--- src/rtl/selfcheck_seq_pkg.sv ---
// Shared definitions for the selfcheck_seq self-check sequencer: state encoding,
// default timing and the gate-window compare helper.
package selfcheck_seq_pkg;

  typedef enum logic [2:0] {
    IDLE  = 3'd0,
    RUN   = 3'd1,
    EVAL  = 3'd2,
    DONE  = 3'd3,
    ABORT = 3'd4
  } state_t;

  localparam int DEFAULT_PHASE_LEN = 10000;
  localparam int DEFAULT_DEAD      = 1000;
  localparam int NUM_GATES         = 4;
  localparam int CNT_W             = 16;

  // Open-low / closed-high window: lo < data <= hi, unsigned 16-bit.
  function automatic logic in_window(input logic [CNT_W-1:0] data,
                                     input logic [CNT_W-1:0] lo,
                                     input logic [CNT_W-1:0] hi);
    return (data > lo) && (data <= hi);
  endfunction

endpackage

--- src/rtl/selfcheck_seq_tick_div.sv ---
// TICK_DIV prescaler: registered one-clock tick enable every TICK_DIV clocks,
// restarting from zero whenever clr is high.
module selfcheck_seq_tick_div
  import selfcheck_seq_pkg::*;
#(
  parameter int TICK_DIV = 1
) (
  input  logic clk,
  input  logic rst,
  input  logic clr,
  output logic tick
);

  localparam logic [CNT_W-1:0] LAST = CNT_W'(TICK_DIV - 1);

  logic [CNT_W-1:0] cnt_reg;

  always_ff @(posedge clk) begin
    if (rst || clr) begin
      cnt_reg <= '0;
      tick    <= 1'b0;
    end else if (cnt_reg == LAST) begin
      cnt_reg <= '0;
      tick    <= 1'b1;
    end else begin
      cnt_reg <= cnt_reg + 1'b1;
      tick    <= 1'b0;
    end
  end

endmodule

--- src/rtl/selfcheck_seq.sv ---
// Self-check sequencer: walks check_data through four switch phases, drives one
// test gate per phase with dead bands at each end, and reports pass/abort.
module selfcheck_seq
  import selfcheck_seq_pkg::*;
#(
  parameter int PHASE_LEN = DEFAULT_PHASE_LEN,
  parameter int DEAD      = DEFAULT_DEAD,
  parameter int TICK_DIV  = 1
) (
  input  logic        clk,
  input  logic        rst,
  input  logic        check_req,
  input  logic        stop,
  input  logic        Lockn,
  input  logic        fault_in,
  output logic        check,
  output logic [15:0] check_data,
  output logic [3:0]  gate,
  output logic        pass,
  output logic        done,
  output logic        aborted
);

  localparam logic [CNT_W-1:0] LAST_CNT = CNT_W'(4 * PHASE_LEN);

  state_t               state_reg;
  logic                 tick;
  logic                 presc_clr;
  logic                 start_ok;
  logic                 abort_req;
  logic [CNT_W-1:0]     data_inc;
  logic [NUM_GATES-1:0] win_inc;
  logic [NUM_GATES-1:0] win_start;

  assign data_inc  = check_data + 16'd1;
  assign start_ok  = check_req && Lockn && !stop && !fault_in;
  assign abort_req = stop || !Lockn || fault_in;
  // Holding the prescaler clear outside RUN means it starts from zero on entry.
  assign presc_clr = (state_reg != RUN);

  // Gate windows are evaluated on the value check_data is about to take, so the
  // registered gate changes on the same edge as the counter.
  generate
    for (genvar gi = 0; gi < NUM_GATES; gi++) begin : g_win
      localparam logic [CNT_W-1:0] LO = CNT_W'(gi * PHASE_LEN + DEAD);
      localparam logic [CNT_W-1:0] HI = CNT_W'((gi + 1) * PHASE_LEN - DEAD);
      assign win_inc[gi]   = in_window(data_inc, LO, HI);
      assign win_start[gi] = in_window(16'd1, LO, HI);
    end
  endgenerate

  selfcheck_seq_tick_div #(
    .TICK_DIV(TICK_DIV)
  ) u_tick_div (
    .clk (clk),
    .rst (rst),
    .clr (presc_clr),
    .tick(tick)
  );

  always_ff @(posedge clk) begin
    if (rst) begin
      state_reg  <= IDLE;
      check      <= 1'b0;
      check_data <= '0;
      gate       <= '0;
      pass       <= 1'b0;
      done       <= 1'b0;
      aborted    <= 1'b0;
    end else begin
      case (state_reg)
        IDLE: begin
          if (start_ok) begin
            state_reg  <= RUN;
            check      <= 1'b1;
            check_data <= 16'd1;
            gate       <= win_start;
            pass       <= 1'b0;
            aborted    <= 1'b0;
          end
        end
        RUN: begin
          // Abort wins over a coincident final tick.
          if (abort_req) begin
            state_reg  <= ABORT;
            check      <= 1'b0;
            check_data <= '0;
            gate       <= '0;
            pass       <= 1'b0;
            aborted    <= 1'b1;
          end else if (tick) begin
            check_data <= data_inc;
            if (data_inc == LAST_CNT) begin
              state_reg <= EVAL;
              gate      <= '0;
            end else begin
              gate <= win_inc;
            end
          end
        end
        EVAL: begin
          state_reg <= DONE;
          pass      <= !fault_in;
          check     <= 1'b0;
          done      <= 1'b1;
        end
        DONE: begin
          state_reg  <= IDLE;
          done       <= 1'b0;
          check_data <= '0;
        end
        ABORT: begin
          if (!check_req && !stop) begin
            state_reg <= IDLE;
          end
        end
        default: begin
          state_reg <= IDLE;
        end
      endcase
    end
  end

endmodule

--- config.mk ---
export PLATFORM = ihp-sg13g2
export DESIGN_NAME = selfcheck_seq
export DESIGN_NICKNAME = d
export VERILOG_FILES = /design/src/rtl/selfcheck_seq_pkg.sv /design/src/rtl/selfcheck_seq_tick_div.sv /design/src/rtl/selfcheck_seq.sv
export SDC_FILE = /design/constraint.sdc
export NUM_CORES = 1
export LEC_CHECK = 0
export BUFFER_PORTS_ARGS = -buffer_cell sg13g2_buf_2
export CORE_MARGIN = 25
export CORE_UTILIZATION = 55
export CTS_CLUSTER_SIZE = 8
export DETAILED_ROUTE_END_ITERATION = 10
export PLACE_DENSITY = 0.83
export SYNTH_ARGS = -nofsm -noshare
export SYNTH_HDL_FRONTEND = slang
export SYNTH_SLANG_ARGS = --single-unit
--- constraint.sdc ---
create_clock -name clk -period 2.8 [get_ports clk]
set_clock_uncertainty 0.1 [all_clocks]
set_input_delay 0.28 -clock clk [delete_from_list [all_inputs] [get_ports clk]]
set_output_delay 0.28 -clock clk [all_outputs]
set_load 0.01 [all_outputs]
Word level (Yosys, flattened, before mapping)

Cells that the tools add are included.

Bits in registers: 44
Bits of input ports: 6
Output and inout bits: 24
Word-level logic and storage cells: 81

Add/subtract/negate cells: 2
Magnitude comparators: 8
Equality and inequality tests: 11
Mux-type cells: 24
Reduce and logical (&&, ||, !) cells: 27

Operators with widths:

| kind                  | count |
|---|---|
| $mux 16               | 3 |
| $pmux 16 s3           | 1 |
| $add 16x1->16 const B | 2 |
| $gt 16x15->1 const B  | 2 |
| $le 16x15->1 const B  | 2 |
| $eq 16x16->1 const B  | 1 |
| $gt 16x10->1 const B  | 1 |
| $gt 16x14->1 const B  | 1 |
| $le 16x14->1 const B  | 1 |
| $le 16x16->1 const B  | 1 |
| $logic_not 16->1      | 1 |
| $mux 4                | 4 |
| $mux 3                | 5 |
| $pmux 3 s4            | 1 |
| $reduce_and 3->1      | 4 |
| $logic_and 1x1->1     | 8 |
| $pmux 4 s2            | 1 |
| $eq 3x2->1 const B    | 2 |
| $ne 2x2->1 const B    | 3 |
| $pmux 1 s3            | 2 |
| $reduce_bool 3->1     | 2 |
| $mux 1                | 5 |
| $logic_not 1->1       | 4 |
| $pmux 1 s2            | 2 |
| other kinds (10)      | 13 |

Depth between registers and ports, before layout

Gate-level depths: netlist of run 1.

Depth in word-level cells: 7
Gate-level depth with buffers: 9
Depth with buffers taken out: 6

Modules after synthesis

From an unflattened synthesis of run 1, not the netlist that was laid out.

Cells, all modules: 398
Area, all modules: 5519.1 µm²

Modules (own cells, without submodules):

| module                 | times used | cells each | area an instance (µm²) | seq. area each (µm²) |
|---|---|---|---|---|
| selfcheck_seq          | 1          | 314        | 4016.7                 | 1322.7 |
| selfcheck_seq_tick_div | 1          | 84         | 1502.3                 | 832.8 |

Worst setup path before layout of run 1

OpenSTA, ideal clock, no wires.

Path kind: reg2reg
From: register check_data[9]
To: register state_reg[0]
Setup time: 118 ps
Arrival: 1311 ps
Data required time: 2582 ps
Setup slack: 1271 ps
Cell stages (with the launch flop): 7
Buffers on the path: 0
Period minus slack after synthesis: 1529 ps
Cell sequence: dfrbpq_1 nand3_1 nor4_2 nand4_1 a221oi_1 a21oi_1 mux2_1

Word-level cells in the longest chain between the ends: 4

RTL lines:

| item                              | RTL line             | RTL |
|---|---|---|
| start: declaration                | selfcheck_seq.sv:17  | `output logic [15:0] check_data,` |
| start signal: assignment          | selfcheck_seq.sv:92  | `check_data <= data_inc;` |
| $add 16x1->16                     | selfcheck_seq.sv:35  | `assign data_inc = check_data + 16'd1;` |
| $eq 16x16->1                      | selfcheck_seq.sv:93  | `if (data_inc == LAST_CNT) begin` |
| $ne 3x3->1 (no source line)       | -                    |  |
| $reduce_and 4->1 (no source line) | -                    |  |
| end signal: assignment            | selfcheck_seq.sv:94  | `state_reg <= EVAL;` |
| end signal: assignment            | selfcheck_seq.sv:102 | `state_reg <= DONE;` |
| end signal: assignment            | selfcheck_seq.sv:108 | `state_reg <= IDLE;` |
| end: declaration                  | selfcheck_seq.sv:26  | `state_t state_reg;` |

No other way between the ends.
A chain may end at the register's enable or synchronous reset.

Final worst setup path of run 1

From: register check_data[5]
To: register state_reg[1]

Same word-level chain as after synthesis.

==> impl_metrics.tcl, run 1 <==
set metrics [dict create \
    gp_congestion 0.495 \
    cts_tree "done" \
    post_cts_resized 0 \
    critPathMaxStageDelay_ns 0.43 \
    power.switching_mw 0.278 \
    cts_setup_buffers 0 \
    p_int_mw 1.08 \
    die_w_um 147 \
    syn_area_um2 5170 \
    setup_viol 0 \
    synthFlopType "dfrbpq_1" \
    clock-root-buffer "buf_4" \
    drc 0 \
    pwr-share-clk_pct 19.4 \
    hold_viol_final 0 \
    viasPerCell 6.32 \
    insertion_delay_ns 0.23 \
    switching_share_pct 20.4 \
    worstSetupStartpointType "flip-flop" \
    area_growth_syn_to_layout_pct 13.7 \
    routed_wl_um 10000 \
    regArea_um2 2160 \
    ant_nets 0 \
    ys_types 30 \
    synth_seq_area_share_pct 41.7 \
    dr.first_iter.drc_count 316 \
    hp-start "rst" \
    period_needed_ns 1.97 \
    core_um2 9070 \
    grt.total_usage_pct 6.56 \
    grt_start_max_net_pins 9 \
    multi_input_area_um2 2690 \
    num_vias 2864 \
    fin_setup_tns_ns 0 \
    post_drt_wl_per_cell_um 22.1 \
    path_buf_inv 0 \
    cp_data_arrival_time_ns 1.96 \
    dr.pass1.iters 4 \
    critPathSlowestCell "nor4_2" \
    drive_gt1_share_pct 8.61 \
    r2r_slack_ns 0.83 \
    avgSynthCellArea_um2 14.1 \
    ios 30 \
    grt_pass1_wl_um 16600 \
    ys_warn_count 1 \
    antenna_found_initial 0 \
    power_mw 1.36 \
    timing.rr.start "check_data[5]$_SDFFE_PP0P_" \
    n_fill_cell 496 \
    status "finished clean" \
    holdBufCountCts 0 \
    slew_viol_final 0 \
    crit_path_start "check_data[5]$_SDFFE_PP0P_" \
    relSlewSlack_pct 82.4 \
    htree_levels 3 \
    dp_slack_ns 0.876 \
    power_frac_seq_pct 66.2 \
    cp.required_ns 2.79 \
    clk_pin_slew_ns 0.05 \
    power_leakage_nw 218 \
    path_common_cell "nand4_1" \
    fmaxAchievable_ghz 0.508 \
    worst_ir_drop_vdd_mv 1.84 \
    cpLargestDelayFamily "simple AND/OR/NAND/NOR gates" \
    dieArea_um2 21600 \
    power.density_nw_per_um2 231 \
    ys_ff_latch 44 \
    worst_pin_slew_ns 0.440 \
    critical_path_depth 6 \
    clock-sinks 44 \
    antenna_cells 0 \
    io_buffers 29 \
    syn_inst 367 \
    cp-endpoint "state_reg[1]$_SDFFE_PP0P_" \
    initial_core_util_pct 56.9 \
    crit_type "flip-flop to flip-flop" \
    path_max_fanout 8 \
    hpwl_um 7880 \
    r2r_cells 6 \
    cts_buffers 9 \
    crit_chain "nand4_1, nor4_2, nand4_1, a221oi_1, a21oi_1, nor4_1" \
    grt_pass1_vias 2754 \
    nWellTaps 0 \
    clockBufferDepth 2 \
    endpoint_kind "flip-flop" \
    fp.dieH_um 147 \
    row_count 25 \
    rsz0062_at_grt "false" \
    drv_fanout 0 \
    drv_cap 0 \
    r2r-end "state_reg[1]$_SDFFE_PP0P_" \
    hold_path_class "input pin to flip-flop" \
    combinationalPowerShare_pct 14.4 \
    utilization_pct 64.7 \
    layout.nets 457 \
    setup_ws_ns 0.833 \
    finalCritPeriodShare_pct 70.2 \
    gr-total-overflow 0 \
]
==> cell usage in the layout, fill, tap and decap left out, drive strengths merged, types with 3 or more instances in the layout <==
cell type,n
xnor2,6
a21o,3
nand3,22
dfrbpq,44
nor2,54
nor2b,6
inv,24
nand4,11
nand2b,11
mux2,5
tiehi,44
or4,5
and2,9
o21ai,32
nor3,18
xor2,10
buf,63
nand3b,4
a221oi,7
nor4,14
a21oi,35
nand2,18
==> worst min-delay path by stage <==
stage | to | slack [ns] | cells past startpoint
final | check_data[0]$_SDFFE_PP0P_ | 0.14 | 2
after global routing | check_data[9]$_SDFFE_PP0P_ | 0.12 | 2
after CTS | check_data[9]$_SDFFE_PP0P_ | 0.13 | 2
after detailed placement | gate[1]$_SDFFE_PP0P_ | 0.18 | 2
after global placement | state_reg[2]$_SDFFE_PP0P_ | 0.18 | 1
after floorplan | gate[0]$_SDFFE_PP0P_ | 0.19 | 2
==> power groups by stage <==
stage,clock network (mW),logic (mW),registers [mW]
after floorplan,0,0.120,0.921
after global placement,0,0.188,0.911
after detailed placement,0,0.193,0.911
after CTS,0.273,0.194,0.899
after global routing,0.302,0.219,0.900
final,0.264,0.195,0.899
==> final cells by class <==
class                      instances  share of cell area [%]
tie                               44                    5.44
sequential                        44                    36.7
multi-input combinational        278                    45.8
timing repair buffer              54                    7.57
clock inverter                     4                   0.371
inverter                          20                    1.85
clock buffer                       9                    2.22
==> through the flow <==
stage	cells	hold WS, ns	instance area [um2]
2_1_floorplan	410	0.192	5480
3_3_place_gp	440	0.177	5720
3_5_place_dp	440	0.184	5720
4_1_cts	453	0.132	5870
5_1_grt	453	0.125	5870
6_report	453	0.139	5870
==> cells by family after synthesis <==
logic type,after synthesis,share of synthesized area (%)
and+or+nand+nor,178,31.0
AOI/OAI and AO/OA,79,14.9
DFF,44,41.7
buffers and inverters,44,6.01
xor gates and xnor gates,16,4.50
muxes,5,1.76
other,1,0.141
==> worst reg2reg max path, stage delays in order, from the launching register on <==
cell and delay (ns):
dfrbpq_1 0.26, nand4_1 0.37, nor4_2 0.43, nand4_1 0.24, a221oi_1 0.19, a21oi_1 0.09, nor4_1 0.14
==> synthesized netlist by cell type, drive strengths merged (4+ instances only) <==
library cell	count	area share, %
and2	9	1.6
inv	20	2.1
nand2	18	2.5
nor3	18	3.2
nand4	11	2.3
xor2	10	2.8
buf	24	3.9
nand3	22	3.9
nand2b	11	1.9
a221oi	7	2.0
nor2	54	7.6
nor2b	6	1.1
o21ai	32	5.6
nor4	14	3.2
nand3b	4	0.98
a21oi	35	6.1
dfrbpq	44	42
mux2	5	1.8
or4	5	1.4
xnor2	6	1.7
==> routing by layer <==
layer	GRT usage, %	wire [um]	vias up
Metal1	-	-	1453
Metal2	18.1	5400	1285
Metal3	9.12	3970	126
Metal4	0.107	633	0
Metal5	0	0	-
No activity file was read; power rests on OpenSTA's default activity.
==> run 2, diff against run 1 <==
clock period = 1.9 ns   (was 2.8 ns; I/O delays follow)
==> run 2 against run 1 <==
Compared with the run above: routed wire length is 3.4% higher; critical endpoint is now gate[1]$_SDFFE_PP0P_; core utilization is 0.48 points higher; via count is 1.9% higher; largest cell class unchanged; sequential cell count stayed put; die area stayed put.
==> impl_metrics.tcl, run 2 (synthesized netlist as in run 1, its figures left out) <==
set metrics [dict create \
    post_cts_resized 0 \
    drv_cap 0 \
    timing.rr.start "check_data[7]$_SDFFE_PP0P_" \
    setup_ws_ns 0.196 \
    dieArea_um2 21600 \
    rsz0062_at_grt "false" \
    antenna_cells 0 \
    hold_path_class "input pin to flip-flop" \
    clock-root-buffer "buf_4" \
    path_buf_inv 1 \
    cp_data_arrival_time_ns 1.70 \
    setup_viol 0 \
    power_leakage_nw 218 \
    holdBufCountCts 0 \
    num_vias 2918 \
    clockBufferDepth 2 \
    dr.first_iter.drc_count 268 \
    worst_ir_drop_vdd_mv 4.65 \
    viasPerCell 6.36 \
    relSlewSlack_pct 88.8 \
    insertion_delay_ns 0.23 \
    power.density_nw_per_um2 337 \
    layout.nets 463 \
    core_um2 9070 \
    utilization_pct 65.2 \
    finalCritPeriodShare_pct 89.7 \
    fmaxAchievable_ghz 0.587 \
    hpwl_um 8210 \
    cts_tree "done" \
    switching_share_pct 20.1 \
    hp-start "rst" \
    gp_congestion 0.492 \
    row_count 25 \
    cp.required_ns 1.90 \
    crit_type "flip-flop to flip-flop" \
    endpoint_kind "flip-flop" \
    clock-sinks 44 \
    ant_nets 0 \
    clk_pin_slew_ns 0.05 \
    drv_fanout 0 \
    worstSetupStartpointType "flip-flop" \
    fin_setup_tns_ns 0 \
    ios 30 \
    crit_chain "nand3_1, nor4_2, buf_1, mux2_1, a221oi_1, nand2b_1, o21ai_1" \
    critPathMaxStageDelay_ns 0.28 \
    die_w_um 147 \
    status "finished clean" \
    power.switching_mw 0.400 \
    whs_path_depth 2 \
    period_needed_ns 1.70 \
    power_frac_seq_pct 67.0 \
    critPathSlowestCell "nor4_2" \
    hold_viol_final 0 \
    nWellTaps 0 \
    worst_pin_slew_ns 0.282 \
    cts_setup_buffers 0 \
    final_cell_mix "nor2_1, dfrbpq_1, tiehi" \
    gr-total-overflow 0 \
    post_drt_wl_per_cell_um 22.5 \
    drc 0 \
    r2r_slack_ns 0.20 \
    area_growth_syn_to_layout_pct 14.5 \
    io_buffers 29 \
    r2r-end "gate[1]$_SDFFE_PP0P_" \
    combinationalPowerShare_pct 13.7 \
    cpLargestDelayFamily "simple AND/OR/NAND/NOR gates" \
    r2r_cells 7 \
    dp_slack_ns 0.251 \
    dr.pass1.iters 5 \
    antenna_found_initial 0 \
    final_common_cell "nor2_1" \
    fin_area_um2 5920 \
    n_fill_cell 486 \
    pwr-share-clk_pct 19.3 \
    fp.dieH_um 147 \
    cts_buffers 9 \
    place_area_um2 5760 \
    drive_gt1_share_pct 8.50 \
    htree_levels 3 \
    grt.total_usage_pct 6.73 \
    grt_pass1_wl_um 16800 \
    p_int_mw 1.59 \
    grt_start_max_net_pins 9 \
    grt_pass1_vias 2787 \
    path_max_fanout 8 \
    initial_core_util_pct 56.9 \
    routed_wl_um 10300 \
    slew_viol_final 0 \
    hold_end "check_data[0]$_SDFFE_PP0P_" \
]
-- run 2: metrics by stage --
step / std cells / hold slack [ns] / power [mW]
floorplan: 410 / 0.192 / 1.53
global placement: 446 / 0.179 / 1.62
detailed placement: 446 / 0.193 / 1.62
CTS: 459 / 0.0384 / 2.01
global route: 459 / 0.0294 / 2.08
finish: 459 / 0.0488 / 1.99
-- run 2: worst max path at each step --
stage                          startpoint                        end  cells after the start
6_report       check_data[7]$_SDFFE_PP0P_       gate[1]$_SDFFE_PP0P_                      7
5_1_grt        check_data[7]$_SDFFE_PP0P_       gate[1]$_SDFFE_PP0P_                      7
4_1_cts        check_data[7]$_SDFFE_PP0P_       gate[1]$_SDFFE_PP0P_                      7
3_5_place_dp   check_data[7]$_SDFFE_PP0P_       gate[1]$_SDFFE_PP0P_                      7
3_3_place_gp   check_data[7]$_SDFFE_PP0P_       gate[1]$_SDFFE_PP0P_                      7
2_1_floorplan  check_data[9]$_SDFFE_PP0P_  state_reg[0]$_SDFFE_PP0P_                      6
-- run 2: metal layers --
metal / global-route usage (%) / routed length (um)
Metal2: 18.4 / 5660
Metal3: 9.41 / 3940
Metal4: 0.192 / 681
Metal5: 0 / 57
-- run 2: final cells by class --
| cell class | count | area (um2) | share of cell area (%) |
|---|---|---|---|
| clock buffer | 9 | 131 | 2.21 |
| clock inverter | 4 | 21.8 | 0.368 |
| inverter | 20 | 109 | 1.84 |
| multi-input combinational | 278 | 2690 | 45.5 |
| sequential | 44 | 2160 | 36.4 |
| tie | 44 | 319 | 5.40 |
| timing repair buffer | 60 | 488 | 8.25 |
-- run 2: power by group through the flow --
stage | Clock [mW] | Combinational, mW | Sequential [mW]
global route | 0.437 | 0.304 | 1.34
floorplan | 0 | 0.177 | 1.36
global placement | 0 | 0.268 | 1.35
CTS | 0.400 | 0.272 | 1.33
finish | 0.384 | 0.273 | 1.33
detailed placement | 0 | 0.271 | 1.35
==> run 3, diff against run 2 <==
RECOVER_POWER = 50   (was unset)
==> run 3 against run 2 <==
Compared with the run above: global-route usage unchanged; routed wire length down 0.39%; sequential share of layout area up 0.27 points; total power is 0.24% lower; sequential cell count did not move; largest power group unchanged; die area unchanged; sequential power about the same; maximum frequency increased by 0.87%; clock power hardly changed; clock-buffer cell count stayed put; core utilization is 0.48 points lower.
==> impl_metrics.tcl, run 3 (synthesized netlist as in run 1, its figures left out) <==
set metrics [dict create \
    dieArea_um2 21600 \
    num_vias 2865 \
    routed_wl_um 10300 \
    wl_metal4_um 627 \
    gp_congestion 0.492 \
    cts_buffers 9 \
    io_buffers 29 \
    ant_nets 0 \
    fp.dieH_um 147 \
    initial_core_util_pct 56.9 \
    power_leakage_nw 216 \
    htree_levels 3 \
    dr.pass1.iters 4 \
    endpoint_kind "flip-flop" \
    post_cts_resized 0 \
    final_cell_mix "buf_1, nor2_1, dfrbpq_1, tiehi, a21oi_1" \
    clock-root-buffer "buf_4" \
    slew_viol_final 0 \
    layout.nets 463 \
    cp.required_ns 1.90 \
    fin_area_um2 5870 \
    antenna_found_initial 0 \
    relSlewSlack_pct 88.7 \
    path_max_fanout 8 \
    worstSetupStartpointType "flip-flop" \
    place_area_um2 5760 \
    busiest_layer "Metal2" \
    rsz0062_at_grt "false" \
    antenna_cells 0 \
    dr.first_iter.drc_count 276 \
    worst_pin_slew_ns 0.282 \
    wl_metal3_um 3930 \
    drv_fanout 0 \
    clk_pin_slew_ns 0.05 \
    clock-sinks 44 \
    fmaxAchievable_ghz 0.592 \
    status "finished clean" \
    drv_cap 0 \
    routedLengthmetal2_um 5730 \
    finalCritPeriodShare_pct 88.9 \
    area_growth_syn_to_layout_pct 13.7 \
    power.density_nw_per_um2 338 \
    row_count 25 \
    viasPerCell 6.24 \
    grt.total_usage_pct 6.73 \
    gr-total-overflow 0 \
    grt.metal2_usage_pct 18.4 \
    drive_gt1_share_pct 3.27 \
    setup_viol 0 \
    core_um2 9070 \
    hold_path_class "input pin to flip-flop" \
    crit_chain "nand3_1, nor4_2, buf_1, mux2_1, a221oi_1, nand2b_1, o21ai_1" \
    grt_pass1_vias 2787 \
    grt_pass1_wl_um 16800 \
    hold_viol_final 0 \
    use_metal4_pct 0.192 \
    nWellTaps 0 \
    post_drt_wl_per_cell_um 22.4 \
    insertion_delay_ns 0.23 \
    period_needed_ns 1.69 \
    clockBufferDepth 2 \
    grt_start_max_net_pins 9 \
    die_w_um 147 \
    cts_setup_buffers 0 \
    final_common_cell "buf_1" \
    critPathSlowestCell "nor4_2" \
    hpwl_um 8210 \
    fin_setup_tns_ns 0 \
    worst_ir_drop_vdd_mv 4.61 \
    metal3_usage_pct 9.41 \
    cp_data_arrival_time_ns 1.69 \
    critPathMaxStageDelay_ns 0.28 \
    holdBufCountCts 0 \
    crit_type "flip-flop to flip-flop" \
    ios 30 \
    cts_tree "done" \
    drc 0 \
]
[run 3: area by class of cell]
type	count	area, um2
Fill cell	500	3200
Multi-Input combinational cell	278	2690
Sequential cell	44	2160
Timing Repair Buffer	60	445
Tie cell	44	319
Clock buffer	9	131
Inverter	20	109
Clock inverter	4	21.8
[run 3: path summary, 6_finish.rpt]
path / start / to / slack [ns] / cells after the start
worst min register to register: gate[2]$_SDFFE_PP0P_ / gate[2]$_SDFFE_PP0P_ / 0.21 / 2
worst max-delay path: check_data[7]$_SDFFE_PP0P_ / gate[1]$_SDFFE_PP0P_ / 0.21 / 7
worst min-delay path: rst / check_data[0]$_SDFFE_PP0P_ / 0.05 / 2
worst max register to register: check_data[7]$_SDFFE_PP0P_ / gate[1]$_SDFFE_PP0P_ / 0.21 / 7
[run 3: worst max-delay path, delay by kind of cell (launching register included)]
| family | cells | cell delay [ns] |
|---|---|---|
| simple gates | 3 | 0.60 |
| flops | 1 | 0.26 |
| compound gates | 2 | 0.26 |
| mux | 1 | 0.18 |
| buf+inv | 1 | 0.16 |
[run 3: power by group]
part | internal, mW | switching [mW]
sequential | 1.31 | 0.0232
clock | 0.180 | 0.204
combinational | 0.0948 | 0.173
[run 3: per-stage QoR]
step | power [mW] | cells | setup slack (ns) | utilization, % | hold WS [ns]
global placement | 1.62 | 446 | 0.340 | 63.5 | 0.179
CTS | 2.01 | 459 | 0.232 | 65.2 | 0.0384
global route | 2.07 | 459 | 0.0695 | 64.7 | 0.0294
floorplan | 1.53 | 410 | 0.371 | - | 0.192
detailed placement | 1.62 | 446 | 0.251 | 63.5 | 0.193
finish | 1.99 | 459 | 0.210 | 64.7 | 0.0495
[run 3: per-layer routing]
metal	vias to the layer above	part of all wire, %
Metal4	4	6.1
Metal3	129	38
Metal5	-	0.15
Metal1	1459	-
Metal2	1273	56
